This design was run with modified .lib files in place of the original ASAP7 PDK's. Gate delays, capacitances and power were changed (see the excerpt below), so these are not the results of the original ASAP7. The PDK's .lef, .gds and wire RC files are unchanged.

--- config.mk ---
export PLATFORM = asap7
export DESIGN_NAME = rom_burst_reader
export DESIGN_NICKNAME = d
export VERILOG_FILES = /design/src/rtl/rom_burst_reader.sv
export SDC_FILE = /design/constraint.sdc
export NUM_CORES = 1
export LEC_CHECK = 0
export ABC_AREA = 1
export BUFFER_PORTS_ARGS = -buffer_cell BUFx2_ASAP7_75t_R
export CORE_MARGIN = 1.2
export CORE_UTILIZATION = 30
export CORNER = TC
export DETAILED_ROUTE_END_ITERATION = 6
export PLACE_DENSITY = 0.46
export SLEW_MARGIN = 20
export SYNTH_ARGS = -nofsm -noshare
export SYNTH_HDL_FRONTEND = slang
export SYNTH_SLANG_ARGS = --single-unit
export TC_NLDM_LIB_FILES = /design/modified/asap7sc7p5t_AO_RVT_TT_nldm_211120.lib /design/modified/asap7sc7p5t_INVBUF_RVT_TT_nldm_220122.lib /design/modified/asap7sc7p5t_OA_RVT_TT_nldm_211120.lib /design/modified/asap7sc7p5t_SIMPLE_RVT_TT_nldm_211120.lib /design/modified/asap7sc7p5t_SEQ_RVT_TT_nldm_220123.lib
--- constraint.sdc ---
# times in ps, capacitances in fF
create_clock -name clk -period 530 [get_ports clk]
set_input_delay 0 -clock clk [delete_from_list [all_inputs] [get_ports clk]]
set_output_delay 0 -clock clk [all_outputs]
set_load 2 [all_outputs]
--- src/rtl/rom_burst_reader.sv ---
// rom_burst_reader: streams bursts from a (i+1) constant ROM through a PIPE-stage read path and output FIFO.
// Define ROM_PARITY_EN to add rd_parity, the stored XOR of each rd_data word.
module rom_burst_reader #(
    parameter int DATA_W = 8,
    parameter int ADDR_W = 5,
    parameter int PIPE   = 2
) (
    input  logic              clk,
    input  logic              rst_n,
    input  logic              en,
    input  logic              req_valid,
    output logic              req_ready,
    input  logic [ADDR_W-1:0] req_addr,
    input  logic [ADDR_W-1:0] req_len,
    output logic              rd_valid,
    input  logic              rd_ready,
    output logic [DATA_W-1:0] rd_data,
    output logic              rd_last,
    output logic              busy
`ifdef ROM_PARITY_EN
    ,
    output logic              rd_parity
`endif
);
    localparam int FD  = PIPE + 2;
    localparam int PTW = $clog2(FD);
    localparam int CW  = $clog2(2 * FD + 1);
    typedef enum logic [1:0] {IDLE, BURST, DRAIN} state_t;
    function automatic logic [DATA_W-1:0] rom_word(input logic [ADDR_W-1:0] a);
        return DATA_W'(int'(a) + 1);
    endfunction
    function automatic logic [PTW-1:0] ptr_inc(input logic [PTW-1:0] p);
        return (p == PTW'(FD - 1)) ? '0 : p + 1'b1;
    endfunction
    state_t            state, next;
    logic              alive, accept, issue, last_now, pop;
    logic [ADDR_W-1:0] addr, beats;
    logic              s_v, s_l;
    logic [DATA_W-1:0] s_d;
    logic [CW-1:0]     inflight, cnt;
    logic [PTW-1:0]    wp, rp;
    logic [DATA_W-1:0] mem_d [FD];
    logic [FD-1:0]     mem_l;
    assign accept   = req_valid && req_ready;
    assign last_now = beats == '0;
    assign pop      = rd_valid && rd_ready;
    assign busy     = state != IDLE;
    assign rd_valid = cnt != '0;
    assign rd_data  = rd_valid ? mem_d[rp] : '0;
    assign rd_last  = rd_valid && mem_l[rp];
    // req_ready stays low until the first clock after reset release
    always_ff @(posedge clk or negedge rst_n)
        if (!rst_n) alive <= 1'b0;
        else        alive <= 1'b1;
    always_ff @(posedge clk or negedge rst_n)
        if (!rst_n) state <= IDLE;
        else        state <= next;
    always_comb begin
        next      = state;
        req_ready = 1'b0;
        issue     = 1'b0;
        case (state)
            IDLE: begin
                req_ready = alive;
                if (req_valid && alive) next = BURST;
            end
            BURST: begin
                issue = en && (cnt + inflight < CW'(FD));
                if (issue && last_now) next = DRAIN;
            end
            DRAIN: if (pop && rd_last) next = IDLE;
            default: next = IDLE;
        endcase
    end
    always_ff @(posedge clk or negedge rst_n)
        if (!rst_n) begin
            addr  <= '0;
            beats <= '0;
        end else if (accept) begin
            addr  <= req_addr;
            beats <= req_len;
        end else if (issue) begin
            addr  <= addr + 1'b1;
            beats <= beats - 1'b1;
        end
    // The FIFO write is the final pipeline stage, so only PIPE-1 register stages sit in front of it
    generate
        if (PIPE == 1) begin : g_direct
            assign s_v      = issue;
            assign s_d      = rom_word(addr);
            assign s_l      = last_now;
            assign inflight = '0;
        end else begin : g_pipe
            logic [PIPE-2:0]   pv, pl;
            logic [DATA_W-1:0] pd [PIPE-1];
            always_ff @(posedge clk or negedge rst_n)
                if (!rst_n) begin
                    pv <= '0;
                    pl <= '0;
                end else begin
                    pv[0] <= issue;
                    pl[0] <= last_now;
                    for (int i = 1; i < PIPE - 1; i++) begin
                        pv[i] <= pv[i-1];
                        pl[i] <= pl[i-1];
                    end
                end
            always_ff @(posedge clk) begin
                pd[0] <= rom_word(addr);
                for (int i = 1; i < PIPE - 1; i++) pd[i] <= pd[i-1];
            end
            assign s_v      = pv[PIPE-2];
            assign s_l      = pl[PIPE-2];
            assign s_d      = pd[PIPE-2];
            assign inflight = CW'($countones(pv));
        end
    endgenerate
    always_ff @(posedge clk or negedge rst_n)
        if (!rst_n) begin
            wp  <= '0;
            rp  <= '0;
            cnt <= '0;
        end else begin
            if (s_v) wp <= ptr_inc(wp);
            if (pop) rp <= ptr_inc(rp);
            cnt <= cnt + CW'(s_v) - CW'(pop);
        end
    always_ff @(posedge clk)
        if (s_v) begin
            mem_d[wp] <= s_d;
            mem_l[wp] <= s_l;
        end
`ifdef ROM_PARITY_EN
    logic [FD-1:0] mem_p;
    always_ff @(posedge clk)
        if (s_v) mem_p[wp] <= ^s_d;
    assign rd_parity = rd_valid && mem_p[rp];
`endif
endmodule

--- asap7_excerpts/config.mk ---
# Excerpt of asap7/config.mk
# A value set with ?= is a default, which the design's own settings replace.
export DONT_USE_CELLS          = *x1p*_ASAP7* *xp*_ASAP7*
export DONT_USE_CELLS          += SDF* ICG*
export IO_PLACER_H             ?= M4
export IO_PLACER_V             ?= M5
export PLACE_DENSITY ?= 0.60
export MIN_ROUTING_LAYER       ?= M2
export MIN_CLK_ROUTING_LAYER   ?= M4
export MAX_ROUTING_LAYER       ?= M7
--- asap7_excerpts/tech.lef ---
# Excerpt of asap7/lef/asap7_tech_1x_201209.lef
LAYER M1
  TYPE ROUTING ;
  DIRECTION VERTICAL ;
  PITCH 0.036 ;
  WIDTH 0.018 ;
END M1
LAYER M2
  TYPE ROUTING ;
  DIRECTION HORIZONTAL ;
  WIDTH 0.018 ;
  PITCH 0.045 0.036 ;
END M2
LAYER M3
  TYPE ROUTING ;
  DIRECTION VERTICAL ;
  PITCH 0.036 ;
  WIDTH 0.018 ;
END M3
LAYER M4
  TYPE ROUTING ;
  DIRECTION HORIZONTAL ;
  PITCH 0.048 ;
  WIDTH 0.024 ;
END M4
LAYER M5
  TYPE ROUTING ;
  DIRECTION VERTICAL ;
  PITCH 0.048 ;
  WIDTH 0.024 ;
END M5
LAYER M6
  TYPE ROUTING ;
  DIRECTION HORIZONTAL ;
  PITCH 0.064 ;
  WIDTH 0.032 ;
END M6
LAYER M7
  TYPE ROUTING ;
  DIRECTION VERTICAL ;
  PITCH 0.064 ;
  WIDTH 0.032 ;
  TYPE ROUTING ;
  DIRECTION VERTICAL ;
END M7
# Excerpt of asap7/lef/asap7sc7p5t_28_R_1x_220121a.lef
SITE asap7sc7p5t
  CLASS CORE ;
  SIZE 0.054 BY 0.270 ;
END asap7sc7p5t
--- asap7_excerpts/setRC.tcl ---
# Excerpt of asap7/setRC.tcl
# kohm/um and fF/um, for estimates until the routed wires are extracted.
set_layer_rc -layer M2 -resistance 4.62311E-02 -capacitance 1.84542E-01
set_layer_rc -layer M3 -resistance 3.63251E-02 -capacitance 1.53955E-01
set_layer_rc -layer M4 -resistance 2.03083E-02 -capacitance 1.89434E-01
set_layer_rc -layer M5 -resistance 1.93005E-02 -capacitance 1.71593E-01
set_layer_rc -layer M6 -resistance 1.18619E-02 -capacitance 1.76146E-01
set_layer_rc -layer M7 -resistance 1.25311E-02 -capacitance 1.47030E-01
set_wire_rc -signal -resistance 3.23151E-02 -capacitance 1.73323E-01
set_wire_rc -clock -resistance 5.13971E-02 -capacitance 1.44549E-01
--- asap7_excerpts/modified/cells.lib ---
/* Modified .lib (not the original ASAP7 values) */
/* Excerpt of the modified library that the flow read. Cells: for some kinds of gate, the type with
   the most total area after synthesis of run 1. Some cells of the worst setup path after synthesis
   of run 1 are included. Some of that path's arcs have their delay table, with only the index
   points near the path's slews and loads. Further tables are examples, with their first few index
   points only. All files have the units and conditions of the first. Other cells, attributes and
   tables are omitted. */
/* /design/modified/asap7sc7p5t_AO_RVT_TT_nldm_211120.lib (modified) */
library (asap7sc7p5t_AO_RVT_TT_nldm_211120) {
  delay_model : table_lookup;
  capacitive_load_unit (1,ff);
  leakage_power_unit : "1pW";
  time_unit : "1ps";
  voltage_unit : "1V";
  input_threshold_pct_fall : 50;
  input_threshold_pct_rise : 50;
  nom_voltage : 0.7;
  output_threshold_pct_fall : 50;
  output_threshold_pct_rise : 50;
  slew_lower_threshold_pct_fall : 10;
  slew_lower_threshold_pct_rise : 10;
  slew_upper_threshold_pct_fall : 90;
  slew_upper_threshold_pct_rise : 90;
  lu_table_template (delay_template_7x7_x1) {
    variable_1 : input_net_transition;
    variable_2 : total_output_net_capacitance;
  }
  power_lut_template (power_template_7x7_x1) {
    variable_1 : input_transition_time;
    variable_2 : total_output_net_capacitance;
  }
  cell (AO21x1_ASAP7_75t_R) {
    area : 0.08748;
    leakage_power () {
      value : 107.986;
    }
    pin (Y) {
      direction : output;
      function : "(A1 * A2) + (B)";
      timing () {
        related_pin : "A1";
        timing_sense : positive_unate;
        timing_type : combinational;
        cell_rise (delay_template_7x7_x1) {
          index_1 ("5, 10");
          index_2 ("0.72, 1.44");
          values ( \
            "21.3722, 25.567", \
            "22.7923, 26.9851" \
          );
        }
      }
      internal_power () {
        related_pin : "B";
        when : "(!A1 * !A2)";
        rise_power (power_template_7x7_x1) {
          index_1 ("5, 10, 20");
          index_2 ("0.72, 1.44");
          values ( \
            "0.131394, 0.136664", \
            "0.125986, 0.130958", \
            "0.120687, 0.124878" \
          );
        }
      }
    }
    pin (A1) {
      direction : input;
      capacitance : 0.600507;
    }
    pin (A2) {
      direction : input;
      capacitance : 0.615622;
    }
    pin (B) {
      direction : input;
      capacitance : 0.616396;
    }
  }
}
/* /design/modified/asap7sc7p5t_INVBUF_RVT_TT_nldm_220122.lib (modified) */
library (asap7sc7p5t_INVBUF_RVT_TT_nldm_211120) {
  lu_table_template (delay_template_7x7_x1) {
    variable_1 : input_net_transition;
    variable_2 : total_output_net_capacitance;
  }
  cell (BUFx12f_ASAP7_75t_R) {
    area : 0.26244;
    pin (Y) {
      direction : output;
      function : "A";
      timing () {
        related_pin : "A";
        timing_sense : positive_unate;
        timing_type : combinational;
        cell_fall (delay_template_7x7_x1) {
          index_1 ("10, 20, 40");
          index_2 ("5.76, 11.52, 23.04");
          values ( \
            "20.1148, 22.742, 27.1343", \
            "24.001, 26.6186, 30.9804", \
            "30.6236, 33.3276, 37.81" \
          );
        }
      }
    }
    pin (A) {
      direction : input;
      capacitance : 2.29602;
    }
  }
  cell (BUFx3_ASAP7_75t_R) {
    area : 0.08748;
    leakage_power () {
      value : 300.815;
    }
    pin (Y) {
      direction : output;
      function : "A";
    }
    pin (A) {
      direction : input;
      capacitance : 0.616998;
    }
  }
  cell (INVx1_ASAP7_75t_R) {
    area : 0.04374;
    leakage_power () {
      value : 45.0197;
    }
    pin (Y) {
      direction : output;
      function : "!A";
    }
    pin (A) {
      direction : input;
      capacitance : 0.77491;
    }
  }
  cell (INVx2_ASAP7_75t_R) {
    area : 0.05832;
    pin (Y) {
      direction : output;
      function : "!A";
      timing () {
        related_pin : "A";
        timing_sense : negative_unate;
        timing_type : combinational;
        cell_rise (delay_template_7x7_x1) {
          index_1 ("10, 20");
          index_2 ("1.44, 2.88, 5.76");
          values ( \
            "7.86538, 10.628, 16.0938", \
            "10.5172, 14.0782, 19.7415" \
          );
        }
      }
    }
    pin (A) {
      direction : input;
      capacitance : 1.49101;
    }
  }
}
/* /design/modified/asap7sc7p5t_OA_RVT_TT_nldm_211120.lib (modified) */
library (asap7sc7p5t_OA_RVT_TT_nldm_211120) {
  lu_table_template (delay_template_7x7_x1) {
    variable_1 : input_net_transition;
    variable_2 : total_output_net_capacitance;
  }
  cell (OAI21x1_ASAP7_75t_R) {
    area : 0.11664;
    leakage_power () {
      value : 210.127;
    }
    pin (Y) {
      direction : output;
      function : "(!A1 * !A2) + (!B)";
      timing () {
        related_pin : "A1";
        timing_sense : negative_unate;
        timing_type : combinational;
        cell_rise (delay_template_7x7_x1) {
          index_1 ("10, 20");
          index_2 ("2.88, 5.76, 11.52");
          values ( \
            "26.5441, 41.0413, 70.0838", \
            "30.8546, 45.3328, 74.2477" \
          );
        }
      }
    }
    pin (A1) {
      direction : input;
      capacitance : 1.09015;
    }
    pin (A2) {
      direction : input;
      capacitance : 0.933447;
    }
    pin (B) {
      direction : input;
      capacitance : 1.22568;
    }
  }
}
/* /design/modified/asap7sc7p5t_SIMPLE_RVT_TT_nldm_211120.lib (modified) */
library (asap7sc7p5t_SIMPLE_RVT_TT_nldm_211120) {
  lu_table_template (delay_template_7x7_x1) {
    variable_1 : input_net_transition;
    variable_2 : total_output_net_capacitance;
  }
  power_lut_template (power_template_7x7_x1) {
    variable_1 : input_transition_time;
    variable_2 : total_output_net_capacitance;
  }
  cell (AND2x4_ASAP7_75t_R) {
    area : 0.1458;
    pin (Y) {
      direction : output;
      function : "(A * B)";
      timing () {
        related_pin : "A";
        timing_sense : positive_unate;
        timing_type : combinational;
        cell_fall (delay_template_7x7_x1) {
          index_1 ("20, 40");
          index_2 ("2.88, 5.76");
          values ( \
            "24.0069, 27.0193", \
            "30.5022, 33.5123" \
          );
        }
      }
    }
    pin (A) {
      direction : input;
      capacitance : 0.971679;
    }
    pin (B) {
      direction : input;
      capacitance : 0.937096;
    }
  }
  cell (AND3x1_ASAP7_75t_R) {
    area : 0.08748;
    leakage_power () {
      value : 76.5776;
    }
    pin (Y) {
      direction : output;
      function : "(A * B * C)";
    }
    pin (A) {
      direction : input;
      capacitance : 0.560267;
    }
    pin (B) {
      direction : input;
      capacitance : 0.525364;
    }
    pin (C) {
      direction : input;
      capacitance : 0.524675;
    }
  }
  cell (NAND2x1_ASAP7_75t_R) {
    area : 0.08748;
    leakage_power () {
      value : 117.694;
    }
    pin (Y) {
      direction : output;
      function : "(!A) + (!B)";
      timing () {
        related_pin : "A";
        timing_sense : negative_unate;
        timing_type : combinational;
        cell_rise (delay_template_7x7_x1) {
          index_1 ("5, 10");
          index_2 ("0.72, 1.44, 2.88");
          values ( \
            "11.6224, 14.9423, 21.4175", \
            "13.5436, 16.9725, 23.4261" \
          );
        }
      }
    }
    pin (A) {
      direction : input;
      capacitance : 1.16842;
    }
    pin (B) {
      direction : input;
      capacitance : 1.16859;
    }
  }
  cell (NOR2x1_ASAP7_75t_R) {
    area : 0.08748;
    leakage_power () {
      value : 68.1121;
    }
    pin (Y) {
      direction : output;
      function : "(!A * !B)";
      timing () {
        related_pin : "A";
        timing_sense : negative_unate;
        timing_type : combinational;
        cell_fall (delay_template_7x7_x1) {
          index_1 ("5, 10, 20");
          index_2 ("1.44, 2.88");
          values ( \
            "8.46765, 12.0415", \
            "9.71197, 13.2862", \
            "12.3201, 15.9729" \
          );
        }
      }
      internal_power () {
        related_pin : "B";
        rise_power (power_template_7x7_x1) {
          index_1 ("5, 10, 20");
          index_2 ("0.72, 1.44");
          values ( \
            "0.344402, 0.351152", \
            "0.333483, 0.343869", \
            "0.325986, 0.33152" \
          );
        }
      }
    }
    pin (A) {
      direction : input;
      capacitance : 1.15156;
    }
    pin (B) {
      direction : input;
      capacitance : 1.16976;
    }
  }
  cell (OR3x1_ASAP7_75t_R) {
    area : 0.08748;
    leakage_power () {
      value : 85.9443;
    }
    pin (Y) {
      direction : output;
      function : "(A) + (B) + (C)";
      timing () {
        related_pin : "A";
        timing_sense : positive_unate;
        timing_type : combinational;
        cell_rise (delay_template_7x7_x1) {
          index_1 ("5, 10, 20");
          index_2 ("0.72, 1.44, 2.88");
          values ( \
            "10.9099, 13.4193, 18.1882", \
            "12.2839, 14.7886, 19.565", \
            "14.6414, 17.1522, 21.9339" \
          );
        }
      }
    }
    pin (A) {
      direction : input;
      capacitance : 0.627;
    }
    pin (B) {
      direction : input;
      capacitance : 0.586246;
    }
    pin (C) {
      direction : input;
      capacitance : 0.586549;
    }
  }
  cell (TIEHIx1_ASAP7_75t_R) {
    area : 0.04374;
    leakage_power () {
      value : 0.78915;
    }
    pin (H) {
      direction : output;
      function : "1";
    }
  }
  cell (XOR2x2_ASAP7_75t_R) {
    area : 0.16038;
    leakage_power () {
      value : 205.794;
    }
    pin (Y) {
      direction : output;
      function : "(A * !B) + (!A * B)";
      timing () {
        related_pin : "A";
        timing_sense : positive_unate;
        timing_type : combinational;
        when : "!B";
        cell_rise (delay_template_7x7_x1) {
          index_1 ("5, 10, 20");
          index_2 ("1.44, 2.88");
          values ( \
            "25.3091, 29.6014", \
            "26.6344, 30.9238", \
            "29.092, 33.3613" \
          );
        }
      }
    }
    pin (A) {
      direction : input;
      capacitance : 1.03134;
    }
    pin (B) {
      direction : input;
      capacitance : 1.08867;
    }
  }
}
/* /design/modified/asap7sc7p5t_SEQ_RVT_TT_nldm_220123.lib (modified) */
library (asap7sc7p5t_SEQ_RVT_TT_nldm_220123) {
  lu_table_template (delay_template_7x7) {
    variable_1 : input_net_transition;
    variable_2 : total_output_net_capacitance;
  }
  power_lut_template (passive_power_template_7x1) {
    variable_1 : input_transition_time;
  }
  cell (DFFASRHQNx1_ASAP7_75t_R) {
    area : 0.37908;
    pin (QN) {
      direction : output;
      function : "IQN";
      timing () {
        related_pin : "CLK";
        timing_sense : non_unate;
        timing_type : rising_edge;
        cell_rise (delay_template_7x7) {
          index_1 ("5, 10, 20");
          index_2 ("2.88, 5.76");
          values ( \
            "76.0519, 92.5572", \
            "78.0746, 94.5809", \
            "82.0099, 98.5105" \
          );
        }
      }
    }
    pin (CLK) {
      direction : input;
      capacitance : 0.648059;
    }
    pin (D) {
      direction : input;
      capacitance : 0.786351;
    }
    pin (RESETN) {
      direction : input;
      capacitance : 1.03571;
    }
    pin (SETN) {
      direction : input;
      capacitance : 1.51123;
    }
    ff (IQN,IQNN) {
      clear : "!SETN";
      clocked_on : "CLK";
      next_state : "!D";
      preset : "!RESETN";
    }
  }
  cell (DFFHQNx1_ASAP7_75t_R) {
    area : 0.2916;
    leakage_power () {
      value : 257.305;
    }
    pin (QN) {
      direction : output;
      function : "IQN";
    }
    pin (CLK) {
      direction : input;
      capacitance : 0.66463;
      internal_power () {
        when : "(!D * !QN)";
        fall_power (passive_power_template_7x1) {
          index_1 ("5, 10, 20");
          values ( \
            "0.797633, 0.792863, 0.784663" \
          );
        }
      }
    }
    pin (D) {
      direction : input;
      capacitance : 0.782351;
    }
    ff (IQN,IQNN) {
      clocked_on : "CLK";
      next_state : "!D";
    }
  }
}
# results with the modified .lib
* Word level (Yosys, flattened, before mapping) *
Memories as Yosys holds them, arrays and structs flattened.
Cells that the tools add are included.
Widths: inputs -> output; s select.

storage, ports and cells
  register bits = 27
  memory bits (writable) = 38
  input port bits = 15
  output and inout port bits = 12
  logic and storage cells = 64
  memories kept = 2

cells by class
  $add $sub $neg = 7
  magnitude comparators = 4
  eq/ne operators = 7
  multiplexer cells = 20
  reduce and logical (&&, ||, !) cells = 14

memories
  memory     words  width  rd ports  clocked after Yosys merged registers in  wr ports  RTL line  source
  mem_d      4      8      1         0                                        1         42        logic [DATA_W-1:0] mem_d [FD];
  g_pipe.pd  1      6      1         0                                        1         95        logic [DATA_W-1:0] pd [PIPE-1];

operators by type and width
  kind                 number
  $mux 5               4
  $mux 2               5
  $logic_and 1x1->1    8
  $mux 8               1
  $add 5x1->6 const B  1
  $eq 2x2->1 const B   3
  $lt 2x3->1 const B   2
  $mux 1               6
  $ne 2x2->1 const B   3
  $pmux 2 s3           1
  $add 5x1->5 const B  1
  $logic_not 5->1      1
  $sub 5x1->5 const B  1
  $add 2x1->2 const B  2
  $add 4x1->4          1
  $bwmux 4             1
  $lt 4x3->1 const B   1
  $reduce_bool 2->1    2
  $reduce_bool 4->1    1
  $sub 4x1->4          1
  $reduce_and 3->1     1
  $bmux 1 s2           1
  $demux 1 s2          1
  $eq 2x1->1 const B   1
  2 further kinds      2

* Longest topological paths before layout *
Gate-level depths: netlist of run 1.

  word-level depth = 6
  mapped depth = 10
  mapped depth without buffers = 9

* Worst setup path before layout of run 1 *
OpenSTA, ideal clock, no wires.

  path type = reg2reg
  from = reg cnt[0]
  to = reg beats[0]
  arrival = 249.6 ps
  required time = 508.4 ps
  path slack = 258.8 ps
  stages on the path, launching flop included = 9
  path buffers = 1
  path through = DFFASRHQNx1 > NOR2x2 > AND2x4 > OAI21x1 > NOR3x2 > BUFx12f > NOR3x2 > NOR2x1 > INVx2

on the way
  cells in the longest elaborated chain, start to end = 5

RTL lines
  what                         RTL line  source
  from (decl)                  40        logic [CW-1:0] inflight, cnt;
  from (signal assigned)       126       cnt <= cnt + CW'(s_v) - CW'(pop);
  $add 4x1->4                  68        issue = en && (cnt + inflight < CW'(FD));
  $lt 4x3->1                   68
  $logic_and 1x1->1            68
  $mux 1                       62        case (state)
  named net issue              36        logic alive, accept, issue, last_now, pop;
  $reduce_bool 2->1 (no line)  n/a
  to (signal assigned)         81        beats <= req_len;
  to (signal assigned)         84        beats <= beats - 1'b1;
  to (decl)                    37        logic [ADDR_W-1:0] addr, beats;

The timed path passes the listed nets, and every way through them passes these cells.
A chain may end at the register's enable or synchronous reset.

* Final worst setup path of run 1 *
  from = reg rp[0]
  to = out rd_last

on the way
  cells in the longest elaborated chain, start to end = 3

RTL lines
  what                          RTL line  source
  from (decl)                   41        logic [PTW-1:0] wp, rp;
  from (signal assigned)        125       if (pop) rp <= ptr_inc(rp);
  $bmux 1 s2                    50        assign rd_last = rd_valid && mem_l[rp];
  $mux 1 (implied by the code)  50
  $logic_and 1x1->1             50
  to (decl)                     18        output logic rd_last,

Every way passes these cells. The select of a mux whose other input is x is not followed.

* Use of the excerpt's cells after synthesis of run 1 *
cells by type
  cell                           number  area of all instances (um^2)
  DFFHQNx1                       34      9.914
  DFFASRHQNx1                    23      8.719
  NOR2x1                         70      6.124
  AO21x1                         43      3.762
  XOR2x2                         12      1.925
  INVx1                          40      1.750
  BUFx3                          11      0.962
  NAND2x1                        11      0.962
  OAI21x1                        8       0.933
  AND3x1                         10      0.875
  BUFx12f                        2       0.525
  AND2x4                         3       0.437
  INVx2                          3       0.175
  OR3x1                          2       0.175
  TIEHIx1                        1       0.044
  types not in the excerpt (11)  63      7.713
  all cells                      336     44.994

* Worst setup path after synthesis of run 1, arc by arc *
OpenSTA, ideal clock, no wires.

start of the path
  path type = reg2reg
  clock arrival at the launching flip-flop = 0.0 ps

arcs
  cell         arc      edges       input transition (ps)  output load (fF)  cell delay (ps)
  DFFASRHQNx1  CLK->QN  rise->rise  0.0                    5.30              87.9
  NOR2x2       A->Y     rise->fall  69.6                   2.54              19.7
  AND2x4       A->Y     fall->fall  20.2                   3.39              24.6
  OAI21x1      A1->Y    fall->rise  10.4                   4.23              33.5
  NOR3x2       A->Y     rise->fall  57.1                   6.65              25.2
  BUFx12f      A->Y     fall->fall  29.2                   15.91             31.4
  NOR3x2       A->Y     fall->rise  17.2                   1.11              8.8
  NOR2x1       A->Y     rise->fall  15.5                   1.49              11.3
  INVx2        A->Y     fall->rise  12.6                   0.79              7.2

end of the path
  arrival = 249.6 ps
  required time = 508.4 ps
  path slack = 258.8 ps

# results with the modified .lib
==> results of run 1 <==
==> routing by layer <==
layer / vias to the layer above / wire [um]
M2: 1461 / 317
M7: - / 0
M4: 17 / 52
M1: 1160 / -
M6: 0 / 0
M3: 78 / 351
M5: 0 / 15
==> worst paths after layout <==
path	endpoint	slack, ps	cells past startpoint
worst min-delay path	beats[0]	3	7
worst max-delay path	rd_last	108	6
worst min register to register	g_pipe.pd[0][0]	81	0
worst max register to register	state[1]	160	8
max in group asynchronous	cnt[2]	474	5
min in group asynchronous	beats[1]	15	5
==> metrics by stage <==
step / worst slack [ps] / area (um2) / utilization [%]
global placement: 164 / 47.9 / 33.1
detailed placement: 160 / 47.9 / 33.1
global route: 84.7 / 52.0 / 35.9
finish: 108 / 52.0 / 35.9
floorplan: 259 / 46.0 / -
CTS: 100 / 52.0 / 35.9
==> state kept, by name, summed over array words and instances, names as in the netlist <==
| signal | flops |
|---|---|
| g_pipe.pl | 1 |
| g_pipe.pv | 1 |
| mem_d | 24 |
| beats | 5 |
| rp | 2 |
| addr | 5 |
| wp | 2 |
| state | 2 |
| g_pipe.pd | 6 |
| mem_l | 4 |
| cnt | 4 |
| alive | 1 |
==> report_power, final <==
group | switching (mW) | internal, mW | total [mW]
Combinational | 0.185 | 0.225 | 0.410
Clock | 0.0601 | 0.0694 | 0.130
Sequential | 0.0654 | 0.319 | 0.384
==> worst max-delay path: cells and delay by family (launching register included) <==
| kind | cells | cell delay, ps |
|---|---|---|
| simple gates | 3 | 60 |
| flops | 1 | 130 |
| buf+inv | 2 | 140 |
| compound gates | 1 | 17 |
==> Yosys cell counts, drive strengths merged <==
master / instances
NOR2: 73
AO21: 43
INV: 43
DFFHQN: 34
BUF: 23
DFFASRHQN: 23
NOR3: 15
AOI21: 14
XOR2: 12
AND2: 11
NAND2: 11
AND3: 10
OA21: 9
OAI21: 8
AND4: 2
OR3: 2
TIEHI: 1
TIELO: 1
XNOR2: 1
==> kinds of logic (layout without fill, tap and decap cells) <==
group | Yosys count | count (layout) | share of synthesized area (%)
and+or+nand+nor | 124 | 124 | 28.0
buffers and inverters | 66 | 117 | 9.69
xor gates and xnor gates | 13 | 13 | 4.63
other | 2 | 26 | 0.194
AOI/OAI and AO/OA | 74 | 74 | 16.1
DFF | 57 | 57 | 41.4
==> area by class of cell <==
cell class                 count  area (um2)  area share (%)
multi-input combinational    211        21.9            42.1
timing repair buffer          58        4.23            8.13
tie                           26        1.14            2.19
inverter                      43        1.92            3.70
sequential                    57        18.6            35.8
clock buffer                  12        1.31            2.52
tap                           88        2.57            4.93
clock inverter                 4       0.292           0.561
==> what timing repair did <==
| action | 4_1_cts | 5_1_grt |
|---|---|---|
| setup endpoints to repair | 0 | 0 |
| hold buffers | 34 | 0 |
| resized for setup | 0 | 0 |
| endpoints found under the hold margin | 39 | 0 |
==> metrics.txt, run 1 <==
CTS Buf Count 9; Hold Path Origin req_len[0]; kind of critical path flip-flop to output pin; ANT cells 0; total track usage 4.56%; Max clock buf depth 2; Overflow after GRT 0; Clock transition at path regs 28 ps; DRC violations left 0; Core ar. 145 um2; count of different cell masters after synthesis 26; CP endpoint kind output pin; Final Hold Fails 0; share of the synthesized area in the top cell type 22.0%; area leader, netlist DFFHQNx1; final slew viol count 0; global routing M4 resource utilization 2.61%; worst-skew pair later-pin latency 72 ps; Root Driver BUFx4; final WL 737 um; unrepaired setup endpoints after global routing false; num rows 44; maximum VDD drop 2.95 mV; cells along the critical path INVx1 -> NOR2x1 -> OR3x1 -> OAI21x1 -> NOR2x1 -> BUFx2; most frequent CP cell NOR2x1; first-pass GRT wire length 1210 um; M2 usage 9.67%; worst endpoint required time 530 ps; most used routing layer M2; Die Area 215 um2; clk sinks 57; fmax 2370 MHz; Fin Clk Skew 5.21 ps; period utilisation layout 79.6%; M3 Use GR 8.68%; Worst setup startpoint rp[0]; Synth Register Bits 57; drt pass-1 iters 2; Critical Path Fanout Max 16; synthesized cell area 45.0 um2; Starting Density 31.0%; vias per inst 5.44; fillers 725; Worst setup SP type flip-flop; Maximum Capacitance Violations 0; non-filler instance count after layout 499; Layout area overhead 15.6%; relative slew slack 44.2%; r2r startpoint rp[0]; Overall Power 0.924 mW; setup TNS 0 ps; TritonCTS clock tree done; outcome complete, no violations; hold slack final 3.34 ps; port bufs 24; sequential area share after synthesis 41.4%; Cells after DPL 449; commonest non-fill, non-tap cells in the layout 70 x NOR2x1, 59 x BUFx2, 43 x AO21x1, 40 x INVx1, 34 x DFFHQNx1; vias 2716; fraction of layout cells with a size suffix above 1 28.0%; syn_area_per_cell 0.134 um2; Die Wd 14.6 um; H-tree levels 3; routed len/inst 1.48 um; IO Pins 27; Critical Path AT 422 ps; slowest CP cell DFFASRHQNx1; yosys synthesis warning count 1; Final min period 422 ps; worst stage delay on the critical path 130 ps; Slew @ Worst Pin 179 ps; Synth area leaders DFFHQNx1 22%, DFFASRHQNx1 19%, NOR2x1 14%, AO21x1 8.4%, NOR3x1 4.6%; setup bufs post-CTS 0; # setup viols final 0; pwr/cell area 17800 nW/um2; Detail Route Antenna Nets 0; Die Y 14.6 um; Final Net Count 421; routability cong. 0.521; post-synthesis cell count 336; commonest non-fill, non-tap cell in the layout NOR2x1; DP HPWL 513 um; pin count of the biggest net entering global routing 27; leak pwr 38.5 nW; Initial DRC Count 27; number of global-route vias before repair 2550; Hold Crit Class input pin to flip-flop
Power figures use the tool's default switching activity.
==> run 2, diff against run 1 <==
- PLACE_DENSITY: 0.46 -> 0.47
- clock period: 530 -> 380 ps (I/O delays scaled with it)
# results with the modified .lib
==> run 2 against run 1 <==
Effect of this change: setup slack worse by 73 ps; global-route usage is 0.061 points higher; wire length is 1.9% lower; combinational power increased by 42%; power up 40%; register-to-register slack got worse by 110 ps; first-iteration DRC count increased by 41%; design area rose by 1.1%; non-clock buffer count grew 6; utilization grew 0.39 points; highest routed layer unchanged.
==> metrics.txt, run 2 (synthesized netlist as in run 1, its figures left out) <==
vias 2713 (was 2716); IO Pins 27 (unchanged); fmax 2900 MHz; total track usage 4.62% (was 4.56%); Fin Clk Skew 4.83 ps (was 5.21 ps); DRC violations left 0 (unchanged); Initial DRC Count 38 (was 27); final slew viol count 0 (unchanged); Overall Power 1.30 mW (was 0.924 mW); area of the multi-input gates 21.9 um2 (unchanged); fin area 52.6 um2 (was 52.0 um2); Root Driver BUFx4 (unchanged); Slew @ Worst Pin 156 ps (was 179 ps); outcome complete, no violations (unchanged); register area 18.6 um2 (unchanged); Biggest register mem_d (unchanged); routed len/inst 1.43 um (was 1.48 um); Overflow after GRT 0 (unchanged); post-cts sizing count 0 (unchanged); number of global-route vias before repair 2652 (was 2550); worst stage delay on the critical path 102 ps (was 130 ps); Critical Path AT 345 ps (was 422 ps); kind of critical path flip-flop to output pin (unchanged); maximum VDD drop 3.83 mV (was 2.95 mV); first-pass GRT wire length 1230 um (was 1210 um); Detail Route Antenna Nets 0 (unchanged); placement-stage cell area 48.3 um2 (was 47.9 um2); hold slack final 2.65 ps (was 3.34 ps); setup bufs post-CTS 0 (unchanged); top flop regs mem_d: 24 flops, g_pipe.pd: 6 flops (unchanged); Die Area 215 um2 (unchanged); period utilisation layout 90.8%; routability cong. 0.497 (was 0.521); leak pwr 39.9 nW (was 38.5 nW); CTS Buf Count 9 (unchanged); commonest non-fill, non-tap cell in the layout NOR2x1 (unchanged); drt pass-1 iters 2 (unchanged); Final Net Count 427 (was 421); clk sinks 57 (unchanged); port bufs 24 (unchanged); Maximum Capacitance Violations 0 (unchanged); Die Y 14.6 um (unchanged); Worst setup SP type flip-flop (unchanged); Hold Crit Class input pin to flip-flop (unchanged); relative slew slack 51.2% (was 44.2%); H-tree levels 3 (unchanged); slowest CP cell DFFASRHQNx1 (unchanged); max reg flops 24 (unchanged); final WL 723 um (was 737 um); fillers 723 (was 725); ANT cells 0 (unchanged); commonest non-fill, non-tap cells in the layout 70 x NOR2x1, 60 x BUFx2, 43 x AO21x1, 40 x INVx1, 34 x DFFHQNx1 (was 70 x NOR2x1, 59 x BUFx2, 43 x AO21x1, 40 x INVx1, 34 x DFFHQNx1); CP endpoint kind output pin (unchanged); cells along the critical path AND4x1 -> INVx1 -> OA21x2 -> BUFx2 (was INVx1 -> NOR2x1 -> OR3x1 -> OAI21x1 -> NOR2x1 -> BUFx2); # setup viols final 0 (unchanged); Core ar. 145 um2 (unchanged); vias per inst 5.37 (was 5.44); worst endpoint required time 380 ps (was 530 ps); pwr/cell area 24700 nW/um2 (was 17800 nW/um2); Final min period 345 ps; Die Wd 14.6 um (unchanged); fraction of layout cells with a size suffix above 1 29.0% (was 28.0%); worst path bufs/invs 2 (unchanged); Clock transition at path regs 29 ps (was 28 ps); num rows 44 (unchanged); DP HPWL 517 um (was 513 um); worst-skew pair later-pin latency 72 ps (about the same); pin count of the biggest net entering global routing 27 (unchanged); unrepaired setup endpoints after global routing false (unchanged); Final Hold Fails 0 (unchanged); Critical Path Fanout Max 7 (was 16); TritonCTS clock tree done (unchanged); setup TNS 0 ps (unchanged); Layout area overhead 16.9% (was 15.6%); Starting Density 31.0% (unchanged); Max clock buf depth 2 (unchanged); kind of cell adding the most delay to the critical path flip-flops (was buffers and inverters)
[run 2: cell types whose count changed in the layout (fill, tap and decap cells not counted)]
cell,change
INVx5,+2
INVx2,-2
BUFx3,+4
BUFx2,+1
INVx3,+2
INVx4,-1
[run 2: metal layers]
metal	vias to the layer above	wire [um]	track usage (%)
M1	1172	-	-
M2	1444	321	9.95
M3	75	335	8.61
M4	22	47	2.32
M5	0	19	1.80
M6	0	0	0
M7	-	0	0
[run 2: final cells by class]
class | instances | area share, %
inverters | 43 | 3.66
clock inverters | 5 | 0.832
tie cells | 26 | 2.16
clock buffers | 11 | 2.36
well taps | 88 | 4.88
flip-flops and latches | 57 | 35.4
multi-input cells | 211 | 41.7
repair buffers | 64 | 8.99
[run 2: final timing paths]
| path | from | endpoint | slack [ps] | depth (start not counted) |
|---|---|---|---|---|
| hold reg to reg | addr[0] | g_pipe.pd[0][0] | 81 | 0 |
| setup reg to reg | g_pipe.pv | beats[0] | 51 | 9 |
| setup / recovery | cnt[0] | rd_data[2] | 35 | 4 |
| hold / removal | req_addr[3] | addr[3] | 3 | 7 |
| min in group asynchronous | rst_n | beats[1] | 13 | 5 |
| max in group asynchronous | rst_n | cnt[2] | 324 | 5 |
[run 2: per-stage QoR]
stage / setup slack [ps] / util, % / std cells
3_3_place_gp: 68.1 / 33.3 / 453
6_report: 35.1 / 36.3 / 505
3_5_place_dp: 65.0 / 33.3 / 453
5_1_grt: 14.6 / 36.3 / 505
4_1_cts: 29.5 / 36.3 / 505
2_1_floorplan: 109 / - / 360
[run 2: worst register-to-register path, stage delays in order, from the launching register on]
cell         delay [ps]
DFFASRHQNx1         110
NOR2x2               21
AND2x4               25
OAI21x1              21
BUFx2                32
NOR3x2               23
BUFx3                47
NOR3x2               14
NOR2x1               11
INVx2                 7
[run 2: where the power goes]
part	total, mW	switching (mW)	internal [mW]	leakage [nW]
combinational	0.584	0.269	0.316	23.9
sequential	0.524	0.0801	0.444	13.3
clock	0.188	0.0901	0.0978	2.71
[run 2: repair_timing]
action                     CTS  global route
hold buffers                36             0
setup endpoints to repair    0             0
hold endpoints to repair    41             0
==> run 3, diff against run 2 <==
- PLACE_DENSITY: 0.47 -> 0.46
- clock period: 380 -> 360 ps (I/O delays scaled with it)
# results with the modified .lib
==> run 3 against run 2 <==
Effect of this change: design area increased by 1.1%; global-route usage decreased by 0.087 points; clock-buffer cell count decreased by 1; power increased by 5.9%; first-iteration DRC count increased by 47%; setup slack got worse by 9.1 ps; critical endpoint is now rd_data[3].
==> metrics.txt, run 3 (synthesized netlist as in run 1, its figures left out) <==
outcome complete, no violations (unchanged); commonest non-fill, non-tap cells in the layout 70 x NOR2x1, 60 x BUFx2, 43 x AO21x1, 40 x INVx1, 34 x DFFHQNx1 (unchanged); maximum VDD drop 4.23 mV (was 3.83 mV); Layout area overhead 18.2% (was 16.9%); clock power share 13.9% (was 14.5%); switching power 0.466 mW (was 0.439 mW); Slew @ Worst Pin 155 ps (was 156 ps); port bufs 24 (unchanged); total track usage 4.53% (was 4.62%); fraction of layout cells with a size suffix above 1 29.9% (was 29.0%); Clock transition at path regs 28 ps (was 29 ps); Critical Path Fanout Max 7 (unchanged); pin count of the biggest net entering global routing 24 (was 27); Overflow after GRT 0 (unchanged); Pint 0.907 mW (was 0.858 mW); # setup viols final 0 (unchanged); Hold Crit Class input pin to flip-flop (unchanged); Core Util, Final 36.7% (was 36.3%); first-pass GRT wire length 1210 um (was 1230 um); top flop regs mem_d: 24 flops, g_pipe.pd: 6 flops (unchanged); fmax 2990 MHz; num rows 44 (unchanged); final slew viol count 0 (unchanged); Final min period 334 ps; Starting Density 31.0% (unchanged); Biggest register mem_d (unchanged); Overall Power 1.37 mW (was 1.30 mW); final WL 736 um (was 723 um); Max clock buf depth 2 (unchanged); fin area 53.2 um2 (was 52.6 um2); relative slew slack 51.4% (was 51.2%); routability cong. 0.502 (was 0.497); placement-stage cell area 48.8 um2 (was 48.3 um2); number of global-route vias before repair 2594 (was 2652); worst-skew pair later-pin latency 72 ps (about the same); Reg power frac 40.2% (was 40.4%); unrepaired setup endpoints after global routing false (unchanged); Final Hold Fails 0 (unchanged); non-filler instance count after layout 510 (was 505); kind of cell adding the most delay to the critical path flip-flops (unchanged); switch share 33.9% (was 33.8%); Comb pwr share 45.9% (was 45.1%); kind of critical path flip-flop to output pin (unchanged); period utilisation layout 92.8%; H-tree levels 3 (unchanged); Die Area 215 um2 (unchanged); Setup WS pre-CTS 40.7 ps (was 65.0 ps); DP HPWL 538 um (was 517 um); Cells after DPL 457 (was 453); vias 2747 (was 2713); slowest CP cell DFFASRHQNx1 (unchanged); vias per inst 5.39 (was 5.37); routed len/inst 1.44 um (was 1.43 um); Worst path depth 4 (unchanged); worst path bufs/invs 2 (unchanged); R2R cell count 8 (was 9); Die Y 14.6 um (unchanged); pwr/cell area 25800 nW/um2 (was 24700 nW/um2); DRC violations left 0 (unchanged); IO Pins 27 (unchanged); worst stage delay on the critical path 92 ps (was 102 ps); Root Driver BUFx4 (unchanged); CTS Buf Count 9 (unchanged); Core ar. 145 um2 (unchanged); Fin Clk Skew 4.48 ps (was 4.83 ps); Initial DRC Count 56 (was 38); cells along the critical path AND4x1 -> INVx1 -> OA21x2 -> BUFx2 (unchanged); Final Net Count 432 (was 427); ANT cells 0 (unchanged); final worst slack 26.0 ps (was 35.1 ps); hold slack final 4.96 ps (was 2.65 ps); drt pass-1 iters 3 (was 2); CP endpoint kind output pin (unchanged); TritonCTS clock tree done (unchanged); hold path depth 7 (unchanged); setup TNS 0 ps (unchanged); Maximum Capacitance Violations 0 (unchanged); leak pwr 41.6 nW (was 39.9 nW); Critical Path AT 334 ps (was 345 ps); max reg flops 24 (unchanged); clk sinks 57 (unchanged); Detail Route Antenna Nets 0 (unchanged); Die Wd 14.6 um (unchanged); commonest non-fill, non-tap cell in the layout NOR2x1 (unchanged); worst endpoint required time 360 ps (was 380 ps); Worst setup SP type flip-flop (unchanged)
run 3: changes by cell type in the layout (fill, tap and decap cells not counted):
cell / delta
INVx3: -1
INVx5: -2
BUFx3: +1
BUFx6f: +4
INVx2: +1
INVx4: +3
BUFx5: -1
run 3: power by group through the flow:
stage,Sequential [mW],Combinational (mW),Clock (mW)
global route,0.558,0.664,0.201
floorplan,0.550,0.563,0
global placement,0.567,0.616,0
CTS,0.556,0.629,0.194
detailed placement,0.567,0.617,0
finish,0.552,0.631,0.190
run 3: repair_timing:
item | in CTS | in global routing
gates resized for setup | 0 | 0
setup buffers | 0 | 1
endpoints found under the hold margin | 41 | 3
hold buffers | 33 | 3
endpoints found under the setup margin | 0 | 6
run 3: area by class of cell:
cell class	instances	area, um2
clock buffers	10	1.12
flip-flops and latches	57	18.6
inverters	43	1.92
multi-input cells	211	21.9
fillers	737	91.8
clock inverters	6	0.481
repair buffers	69	5.39
tie cells	26	1.14
well taps	88	2.57
run 3: metal layers:
metal / up-vias / global-route usage, % / share of wire, % / wire [um]
M1: 1182 / - / - / -
M2: 1469 / 9.99 / 45 / 333
M3: 75 / 8.34 / 45 / 331
M4: 21 / 2.26 / 7.1 / 52
M5: 0 / 1.68 / 2.4 / 18
M6: 0 / 0 / 0 / 0
M7: - / 0 / 0 / 0
run 3: worst min-delay path: stages:
cell	delay, ps
BUFx2	16
BUFx2	19
BUFx2	20
NAND2x1	15
OAI21x1	13
NOR2x1	9
NOR2x1	6
run 3: final timing paths:
path / startpoint / endpoint / slack [ps]
worst max-delay path: cnt[1] / rd_data[3] / 26
worst min-delay path: req_addr[3] / addr[3] / 5
worst max register to register: g_pipe.pv / beats[4] / 32
worst min register to register: addr[0] / g_pipe.pd[0][0] / 79
max in group asynchronous: rst_n / rp[1] / 306
min in group asynchronous: rst_n / beats[1] / 13
